`src/rtl/pattern_pkg.sv`:
```
// Shared definitions for the stream pattern source: pattern modes and FSM state encoding.
package pattern_pkg;

   typedef enum logic [1:0] {
      MODE_COUNT = 2'd0,
      MODE_LFSR  = 2'd1,
      MODE_WALK  = 2'd2,
      MODE_CONST = 2'd3
   } mode_e;

   typedef enum logic [1:0] {
      IDLE = 2'd0,
      RUN  = 2'd1,
      GAP  = 2'd2
   } state_e;

endpackage

```
`src/rtl/pattern_step.sv`:
```
// Combinational pattern arithmetic: the first value of a burst and the value following a beat.
module pattern_step
   import pattern_pkg::*;
#(
   parameter int DATA_WIDTH = 8
) (
   input  mode_e                  mode,
   input  logic [DATA_WIDTH-1:0]  value,
   input  logic [DATA_WIDTH-1:0]  step,
   input  logic [DATA_WIDTH-1:0]  taps,
   input  mode_e                  start_mode,
   input  logic [DATA_WIDTH-1:0]  seed,
   output logic [DATA_WIDTH-1:0]  next_value,
   output logic [DATA_WIDTH-1:0]  first_value
);

   always_comb begin
      // NOTE: every output gets a default before the case so no path leaves it unassigned (no latch).
      next_value = value;
      case (mode)
         MODE_COUNT: next_value = value + step;
         MODE_LFSR:  next_value = (value >> 1) ^ (value[0] ? taps : '0);
         MODE_WALK:  next_value = {value[DATA_WIDTH-2:0], value[DATA_WIDTH-1]};
         default:    next_value = value;
      endcase
   end

   always_comb begin
      first_value = seed;
      case (start_mode)
         // An all-zero Galois LFSR never leaves zero, so substitute 1.
         MODE_LFSR: if (seed == '0) first_value = DATA_WIDTH'(1);
         MODE_WALK: first_value = DATA_WIDTH'(1);
         default:   first_value = seed;
      endcase
   end

endmodule

```
`src/rtl/stream_pattern_gen.sv`:
```
// Valid/ready burst pattern source: FSM, beat and gap counters, output registers.
module stream_pattern_gen
   import pattern_pkg::*;
#(
   parameter int                    DATA_WIDTH = 8,
   parameter int                    LEN_WIDTH  = 8,
   parameter logic [DATA_WIDTH-1:0] LFSR_TAPS  = DATA_WIDTH'(8'hB8),
   parameter int                    GAP_CYCLES = 0
) (
   input  logic                  aclk,
   input  logic                  areset,
   input  logic                  enable,
   input  logic [1:0]            mode,
   input  logic [DATA_WIDTH-1:0] seed,
   input  logic [DATA_WIDTH-1:0] step,
   input  logic [LEN_WIDTH-1:0]  burst_len,
   output logic [DATA_WIDTH-1:0] data_out,
   output logic                  valid,
   input  logic                  ready,
   output logic                  last,
   output logic                  busy
);

   localparam int GAP_W = (GAP_CYCLES > 1) ? $clog2(GAP_CYCLES) : 1;
   localparam logic [GAP_W-1:0] GAP_LAST = GAP_W'((GAP_CYCLES > 0) ? GAP_CYCLES - 1 : 0);

   state_e                  state_q, state_d;
   mode_e                   mode_q, mode_d;
   logic [DATA_WIDTH-1:0]   data_q, data_d;
   logic [DATA_WIDTH-1:0]   step_q, step_d;
   logic [LEN_WIDTH-1:0]    len_q, len_d;
   logic [LEN_WIDTH-1:0]    beat_q, beat_d;
   logic [GAP_W-1:0]        gap_q, gap_d;
   logic [DATA_WIDTH-1:0]   next_value, first_value;
   logic                    start;

   pattern_step #(.DATA_WIDTH(DATA_WIDTH)) u_step (
      .mode        (mode_q),
      .value       (data_q),
      .step        (step_q),
      .taps        (LFSR_TAPS),
      .start_mode  (mode_e'(mode)),
      .seed        (seed),
      .next_value  (next_value),
      .first_value (first_value)
   );

   always_comb begin
      state_d = state_q;
      mode_d  = mode_q;
      data_d  = data_q;
      step_d  = step_q;
      len_d   = len_q;
      beat_d  = beat_q;
      gap_d   = gap_q;
      start   = 1'b0;

      case (state_q)
         IDLE: start = enable;
         RUN: begin
            // valid is implied by RUN, so ready alone marks an accepted beat.
            if (ready) begin
               if (beat_q == len_q) begin
                  if (GAP_CYCLES > 0) begin
                     state_d = GAP;
                     gap_d   = '0;
                  end else if (enable) begin
                     start = 1'b1;
                  end else begin
                     state_d = IDLE;
                  end
               end else begin
                  data_d = next_value;
                  beat_d = beat_q + LEN_WIDTH'(1);
               end
            end
         end
         GAP: begin
            if (gap_q == GAP_LAST) state_d = IDLE;
            else                   gap_d   = gap_q + GAP_W'(1);
         end
         default: state_d = IDLE;
      endcase

      if (start) begin
         state_d = RUN;
         mode_d  = mode_e'(mode);
         step_d  = step;
         len_d   = burst_len;
         data_d  = first_value;
         beat_d  = '0;
      end
   end

   // NOTE: state registers use non-blocking assignments so all flops update together at the edge.
   always_ff @(posedge aclk or posedge areset) begin
      if (areset) begin
         state_q <= IDLE;
         mode_q  <= MODE_COUNT;
         data_q  <= '0;
         step_q  <= '0;
         len_q   <= '0;
         beat_q  <= '0;
         gap_q   <= '0;
      end else begin
         state_q <= state_d;
         mode_q  <= mode_d;
         data_q  <= data_d;
         step_q  <= step_d;
         len_q   <= len_d;
         beat_q  <= beat_d;
         gap_q   <= gap_d;
      end
   end

   assign data_out = data_q;
   assign valid    = (state_q == RUN);
   assign last     = (state_q == RUN) && (beat_q == len_q);
   assign busy     = (state_q != IDLE);

endmodule

```
`config.mk`:
```
export PLATFORM = asap7
export DESIGN_NAME = stream_pattern_gen
export DESIGN_NICKNAME = d
export VERILOG_FILES = /design/src/rtl/pattern_pkg.sv /design/src/rtl/pattern_step.sv /design/src/rtl/stream_pattern_gen.sv
export SDC_FILE = /design/constraint.sdc
export NUM_CORES = 1
export LEC_CHECK = 0
export ABC_AREA = 0
export BUFFER_PORTS_ARGS = -buffer_cell BUFx2_ASAP7_75t_R
export CELL_PAD_IN_SITES_DETAIL_PLACEMENT = 0
export CELL_PAD_IN_SITES_GLOBAL_PLACEMENT = 2
export CORE_MARGIN = 0.5
export CORE_UTILIZATION = 30
export CORNER = TC
export CTS_CLUSTER_DIAMETER = 8
export DETAILED_ROUTE_END_ITERATION = 12
export GPL_TIMING_DRIVEN = 0
export PLACE_DENSITY = 0.67
export SLEW_MARGIN = 20
export SYNTH_ARGS = -nofsm -noshare
export SYNTH_HDL_FRONTEND = slang
export SYNTH_SLANG_ARGS = --single-unit
```
`constraint.sdc`:
```
# times in ps, capacitances in fF
create_clock -name aclk -period 750 [get_ports aclk]
set_input_delay 75 -clock aclk [delete_from_list [all_inputs] [get_ports aclk]]
set_output_delay 75 -clock aclk [all_outputs]
set_load 0.5 [all_outputs]
```
==> impl_metrics.ini, run 1 <==
[power]
power_density_mw_per_mm2 = 9680
intPower_mw = 0.278
p_comb_frac = 0.603
power_leakage_nw = 31.5
p_switching_mw = 0.159
p_clk_frac = 0.110
switching_share = 0.364
vdd_ir_drop_max_v = 0.00271
p_seq_frac = 0.286

[floorplanning]
start_util = 0.310
die_w_um = 12.1
rows = 40
pin_count = 41
dieArea_sq_um = 146
core_sq_um = 119
die_h_um = 12.1

[logic_synthesis]
yosysWarningCount = 1
synth.distinct_cells = 35
ys_seq_area_frac = 0.359
syn_avg_cell_area_sq_um = 0.146
ys_ff_latch = 35
synth_cells = 253
syn_area_sq_um = 36.9

[clocking]
ctsHoldBuffers = 0
cts_made_buffers = 5
path_clk_slew_ps = 24
clockBufferDepth = 2
clock-sinks = 35
root_buffer = BUFx4
postCtsSetupBuffers = 0
h-tree-depth = 2
tritoncts = built
clk_latency_ps = 56
cts_resized = 0

[setup_path]
crit_type = register to output pin
arrival_ps = 277
crit_required_ps = 675
r2r_cells = 6
crit_path_end_kind = output pin
r2r_slack_ps = 406
cp_max_fo = 5
crit_path_start_kind = register

[placed_design]
dp_slack_ps = 409
dp_cells = 408
dp_hpwl_um = 610
io_buffers = 40
gp_congestion = 0.533

[layout]
final_common_cell = BUFx2
antennaDiodeCount = 0
final_cells = 416
drive_gt1_frac = 0.458
multi_input_area_sq_um = 21.7
seqCellArea_sq_um = 13.3
nets = 366
fillers = 625
mostFrequentLayoutCells = BUFx2, DFFASRHQNx1, TIEHIx1
syn_to_final_growth_pct = 22.0

[route]
first_iter_violations = 50
routedWlPerCell_um = 1.86
dr_wl_m4_um = 21
drtPass1Iterations = 3
wl_m3_um = 409
antenna_left = 0
wl_m2_um = 323
drt-total-wl_um = 772
routed_via_density = 5.99
remaining_drc_errors = 0
num_vias = 2492

[timing]
finalMaxSlewViolations = 0
finalSetupTns_ps = 0
fin_crit_ps = 352
worst_slew_pin_slew_ps = 118
hold_viol = 0
max_slew_margin = 0.631
finClkSkew_ps = 3.92
rsz0062_at_grt = no
fin_crit_sh = 0.470
hold-worst-slack_ps = 30.1
max_freq_mhz = 2840
setup_violations = 0
worst_slack_ps = 398

[global_routing]
grt_pass1_vias = 2543
grt_overflow = 0
track_usage = 0.0677
grt_max_degree = 21
grt_pass1_wl_mm = 1.26

[min_path]
hold_class = input pin to async pin

[status]
status = completed

[job]
drv_cap = 0
-- sequential cells by signal (all words and copies together) (netlist names) --
register,flops
beat_q,8
data_out,8
len_q,8
step_q,8
mode_q,2
state_q,1
-- synthesized netlist by cell type (all sizes together) --
cell	count	area, sq um
INV	17	0.758
AND3	6	0.525
MAJ	5	0.656
AOI21	9	1.05
XNOR2	17	2.73
AOI211	4	0.700
AOI221	1	0.204
AND4	2	0.204
OR4	5	0.510
OAI21	6	0.700
NOR2	2	0.175
OAI22	2	0.292
AO21	8	0.700
NAND2	32	2.80
TIEHI	1	0.0437
XOR2	19	3.15
OA21	23	2.35
OR2	8	0.700
OA31	1	0.219
OR3	10	0.875
AO211	1	0.233
AND2	7	0.612
AO33	1	0.146
OR5	1	0.117
AOI22	1	0.146
OA222	1	0.175
OA22	3	0.437
BUF	15	1.21
DFFASRHQN	35	13.3
OA211	9	1.05
FA	1	0.204
-- stage by stage --
step | util | total power, mW | instance area (sq um)
finish | 0.379 | 0.436 | 45.1
detailed placement | 0.369 | 0.392 | 43.9
CTS | 0.379 | 0.441 | 45.1
floorplan | - | 0.357 | 38.4
global route | 0.379 | 0.456 | 45.1
global placement | 0.367 | 0.392 | 43.7
-- final timing paths --
kind	end	from
max reg2reg	data_out[2]	beat_q[5]
max	last	beat_q[2]
min	len_q[3]	areset
max in group asynchronous	step_q[2]	areset
min in group aclk	len_q[4]	burst_len[4]
min reg2reg	beat_q[1]	beat_q[1]
-- critical path, cell delays in order (launching register included) --
cell	delay, ps
DFFASRHQNx1	85
XNOR2x2	38
AND4x1	46
AND3x1	33
BUFx2	19
-- power by group through the flow --
stage	registers (mW)	logic, mW	clock network [mW]
2_1_floorplan	0.123	0.234	0
5_1_grt	0.128	0.277	0.0508
6_report	0.125	0.263	0.0482
3_5_place_dp	0.127	0.264	0
4_1_cts	0.126	0.266	0.0493
3_3_place_gp	0.127	0.265	0
-- per-layer routing --
metal / part of all wire / track usage / up-vias
M7: 0 / 0 / -
M6: 0 / 0 / 0
M5: 0.022 / 0.0140 / 0
M4: 0.027 / 0.0138 / 35
M3: 0.53 / 0.144 / 64
M2: 0.42 / 0.156 / 1414
M1: - / - / 979
-- layout make-up --
class	instances	area share
Tie cell	35	0.0340
Tap cell	80	0.0518
Timing Repair Buffer	41	0.0705
Buffer	15	0.0269
Clock buffer	8	0.0249
Inverter	17	0.0171
Sequential cell	35	0.294
Multi-Input combinational cell	185	0.480
-- cells by family after synthesis --
family          count (synthesis)  synth area share
other cells                     1           0.00118
fa+ha+maj                       6            0.0233
simple gates                   73             0.176
buf+inv                        32            0.0533
flops                          35             0.359
compound gates                 70             0.227
xor+xnor                       36             0.159
Note: power is estimated with default switching activity, not from simulation.
==> run 2, diff against run 1 <==
--- a/config.mk
+++ b/config.mk
@@ -15,7 +15,7 @@
 export CTS_CLUSTER_DIAMETER = 8
 export DETAILED_ROUTE_END_ITERATION = 12
 export GPL_TIMING_DRIVEN = 0
-export PLACE_DENSITY = 0.67
+export PLACE_DENSITY = 0.69
 export SLEW_MARGIN = 20
 export SYNTH_ARGS = -nofsm -noshare
 export SYNTH_HDL_FRONTEND = slang
==> constraint.sdc (replaced) <==
# times in ps, capacitances in fF
create_clock -name aclk -period 290 [get_ports aclk]
set_input_delay 29 -clock aclk [delete_from_list [all_inputs] [get_ports aclk]]
set_output_delay 29 -clock aclk [all_outputs]
set_load 0.5 [all_outputs]
==> impl_metrics.ini, run 2 (synthesis results as in run 1) <==
[layout]
nets = 422
mostFrequentLayoutCells = BUFx2, BUFx3, DFFASRHQNx1, TIEHIx1, NAND2x1
syn_to_final_growth_pct = 35.1
final_common_cell = BUFx2
drive_gt1_frac = 0.550
antennaDiodeCount = 0

[timing]
fin_crit_sh = 1.05
worst_slew_pin_slew_ps = 74.4
max_slew_margin = 0.768
finalSetupTns_ps = -57.4
hold_viol = 0
setup_violations = 6
fin_crit_ps = 305
max_freq_mhz = 3270
finalMaxSlewViolations = 0
rsz0062_at_grt = yes
worst_slack_ps = -15.4
finClkSkew_ps = 3.94
hold-worst-slack_ps = 1.56

[global_routing]
grt_max_degree = 22
grt_pass1_vias = 2770
grt_pass1_wl_mm = 1.32
track_usage = 0.0710
grt_overflow = 0

[clocking]
clock-sinks = 35
clk_latency_ps = 55
clockBufferDepth = 2
root_buffer = BUFx4
cts_made_buffers = 5
h-tree-depth = 2
path_clk_slew_ps = 22
tritoncts = built

[route]
routedWlPerCell_um = 1.74
drtPass1Iterations = 2
drt-total-wl_um = 819
first_iter_violations = 62
remaining_drc_errors = 0
antenna_left = 0
routed_via_density = 5.87
num_vias = 2767

[setup_path]
crit_path_start_kind = register
arrival_ps = 344
crit_type = register to register
crit_required_ps = 328
cp_max_fo = 8
crit_path_end_kind = register

[placed_design]
gp_congestion = 0.522
dp_hpwl_um = 617
io_buffers = 40

[floorplanning]
core_sq_um = 119
die_w_um = 12.1
die_h_um = 12.1
pin_count = 41
dieArea_sq_um = 146
rows = 40
start_util = 0.310

[power]
intPower_mw = 0.777
vdd_ir_drop_max_v = 0.00862
switching_share = 0.358
power_leakage_nw = 38.2
power_density_mw_per_mm2 = 24300
p_comb_frac = 0.659
p_switching_mw = 0.433
fin_total_pwr_mw = 1.21
p_clk_frac = 0.085
p_seq_frac = 0.256

[job]
drv_cap = 0

[status]
status = complete, but fails checks
violations = negative setup slack

[min_path]
hold_class = input pin to register
-- run 2: repair_timing --
| action | 4_1_cts | 5_1_grt |
|---|---|---|
| pin swaps | 15 | 9 |
| hold buffers | 24 | 0 |
| setup buffers | 33 | 0 |
| gates resized for setup | 10 | 3 |
| setup endpoints to repair | 32 | 25 |
| hold endpoints to repair | 37 | 0 |
-- run 2: power groups by stage --
stage / combinational [mW] / clock [mW] / sequential, mW
finish: 0.798 / 0.103 / 0.309
global route: 0.835 / 0.111 / 0.316
CTS: 0.802 / 0.106 / 0.310
detailed placement: 0.688 / 0 / 0.331
global placement: 0.687 / 0 / 0.331
floorplan: 0.609 / 0 / 0.319
-- run 2: critical path: stages, from the launching register on --
cell and delay (ps):
DFFASRHQNx1 79, XOR2x1 33, OR4x1 46, OR3x1 36
AOI221x1 20, BUFx6f 25, AO21x1 20, OA211x2 27
-- run 2: per-stage QoR --
stage | cell area (sq um) | instances | setup WS [ps] | utilization
after floorplan | 38.5 | 287 | -17.9 | -
after global placement | 43.8 | 407 | -43.2 | 0.368
after detailed placement | 44.1 | 408 | -43.7 | 0.370
after CTS | 49.9 | 472 | -14.4 | 0.420
after global routing | 49.9 | 471 | -23.0 | 0.419
final | 49.9 | 471 | -15.4 | 0.419
-- run 2: worst paths after layout --
kind | startpoint | end | slack (ps) | cells past startpoint
setup / recovery | beat_q[0] | data_out[2] | -15 | 7
hold / removal | seed[7] | data_out[7] | 2 | 3
setup reg to reg | beat_q[0] | data_out[2] | -15 | 7
hold reg to reg | step_q[7] | step_q[7] | 75 | 2
max in group asynchronous | areset | data_out[1] | 228 | 4
min in group asynchronous | areset | beat_q[5] | 3 | 3
-- run 2: layout make-up --
type | count | area (sq um)
plain buffers | 14 | 1.43
well taps | 80 | 2.33
flip-flops and latches | 35 | 13.3
fillers | 663 | 69.1
repair buffers | 98 | 7.89
clock buffers | 7 | 0.889
multi-input cells | 185 | 21.8
tie cells | 35 | 1.53
inverters | 17 | 0.802
-- run 2: routing by layer --
metal  wire length [um]  track usage  up-vias
M4                   31       0.0141       30
M1                    -            -     1090
M2                  328        0.158     1550
M3                  444        0.158       97
M5                   15       0.0128        0
M6                    0            0        0
M7                    0            0        -
==> run 3, diff against run 2 <==
==> constraint.sdc (replaced) <==
# times in ps, capacitances in fF
create_clock -name aclk -period 246 [get_ports aclk]
set_input_delay 24.6 -clock aclk [delete_from_list [all_inputs] [get_ports aclk]]
set_output_delay 24.6 -clock aclk [all_outputs]
set_load 0.5 [all_outputs]
==> impl_metrics.ini, run 3 (synthesis results as in run 1) <==
[setup_path]
crit_type = register to register
arrival_ps = 345
r2r_start = step_q[0]
crit_required_ps = 283
cp_max_fo = 4
r2r_cells = 8
crit_path_start_kind = register
crit_start = step_q[0]
crit_path_end_kind = register

[min_path]
hold_class = input pin to async pin

[timing]
max_slew_margin = 0.498
setup_violations = 35
max_freq_mhz = 3250
rsz0062_at_grt = yes
fin_crit_ps = 308
worst_slack_ps = -61.7
finalMaxSlewViolations = 0
fin_crit_sh = 1.25
finClkSkew_ps = 3.33
hold_viol = 0
worst_slew_pin_slew_ps = 161

[status]
status = complete, but fails checks
violations = negative setup slack

[floorplanning]
start_util = 0.310
die_h_um = 12.1
pin_count = 41
dieArea_sq_um = 146
die_w_um = 12.1
rows = 40
core_sq_um = 119

[power]
power_leakage_nw = 42.7
fin_total_pwr_mw = 1.47
power_density_mw_per_mm2 = 28300
vdd_ir_drop_max_v = 0.00992

[job]
drv_cap = 0

[route]
drtPass1Iterations = 2
routed_via_density = 5.97
num_vias = 2860
drt-total-wl_um = 852
remaining_drc_errors = 0
first_iter_violations = 44
routedWlPerCell_um = 1.78
antenna_left = 0

[clocking]
tritoncts = built
root_buffer = BUFx4
path_clk_slew_ps = 23
clockBufferDepth = 2
h-tree-depth = 2
cts_made_buffers = 5
clk_latency_ps = 56
clock-sinks = 35

[global_routing]
track_usage = 0.0757
grt_pass1_wl_mm = 1.40
grt_pass1_vias = 2896
grt_overflow = 0
grt_max_degree = 36

[layout]
fillers = 670
antennaDiodeCount = 0
mostFrequentLayoutCells = BUFx2, BUFx3, DFFASRHQNx1, TIEHIx1, OA21x2
final_cells = 479
syn_to_final_growth_pct = 40.3
final_common_cell = BUFx2
finish.utilization = 0.436
drive_gt1_frac = 0.581
nets = 429

[placed_design]
gp_congestion = 0.535
dp_hpwl_um = 620
dp_cells = 407
io_buffers = 40
run 3: changes by cell type in the layout (fill, tap and decap cells not counted), sizes merged:
| cell | previous run | this run |
|---|---|---|
| BUF | 119 | 127 |
run 3: worst max-delay path, cell delays in order, from the launching register on:
cell	delay [ps]
DFFASRHQNx1	80
NOR2x2	18
FAx1	25
MAJx2	35
MAJx2	32
XNOR2x2	34
OAI21x1	9
OA211x2	38
AOI211x1	16
run 3: path summary, 6_finish.rpt:
| kind | to | slack, ps |
|---|---|---|
| min in group aclk | len_q[6] | 5 |
| hold / removal | beat_q[1] | 2 |
| hold reg to reg | data_out[3] | 74 |
| setup reg to reg | data_out[4] | -62 |
| setup / recovery | data_out[4] | -62 |
| max in group asynchronous | step_q[0] | 209 |
run 3: routing by layer:
metal,global-route usage,wire (um)
M3,0.166,455
M7,0,0
M5,0.0170,18
M2,0.168,337
M6,0,0
M4,0.0157,41
run 3: layout make-up:
class	count	area [sq um]	share of cell area
multi-input combinational	185	22.4	0.432
sequential	35	13.3	0.256
timing repair buffer	105	8.73	0.169
tap	80	2.33	0.0450
buffer	14	1.84	0.0355
tie	35	1.53	0.0295
clock buffer	8	0.933	0.0180
inverter	17	0.787	0.0152
run 3: metrics by stage:
step	area (sq um)	hold slack [ps]	setup slack, ps	setup TNS [ps]
after floorplan	39.0	29.2	-61.9	-1070
after global placement	44.3	51.8	-86.0	-1717
after detailed placement	44.3	51.9	-88.3	-1781
after CTS	51.2	4.05	-63.5	-1602
after global routing	51.8	2.73	-72.1	-1728
final	51.8	2.32	-61.7	-1464
run 3: power breakdown:
group	internal, mW	leakage (nW)	switching (mW)
clock	0.0677	1.14	0.0578
combinational	0.590	34.9	0.379
sequential	0.284	6.66	0.0878
total	0.942	42.7	0.525
run 3: timing repair:
item | 4_1_cts | 5_1_grt
setup buffers | 36 | 6
gates resized for setup | 18 | 8
hold endpoints to repair | 24 | 0
pin swaps | 25 | 12
hold buffers | 24 | 0
gates cloned | 1 | 0
endpoints found under the setup margin | 35 | 35
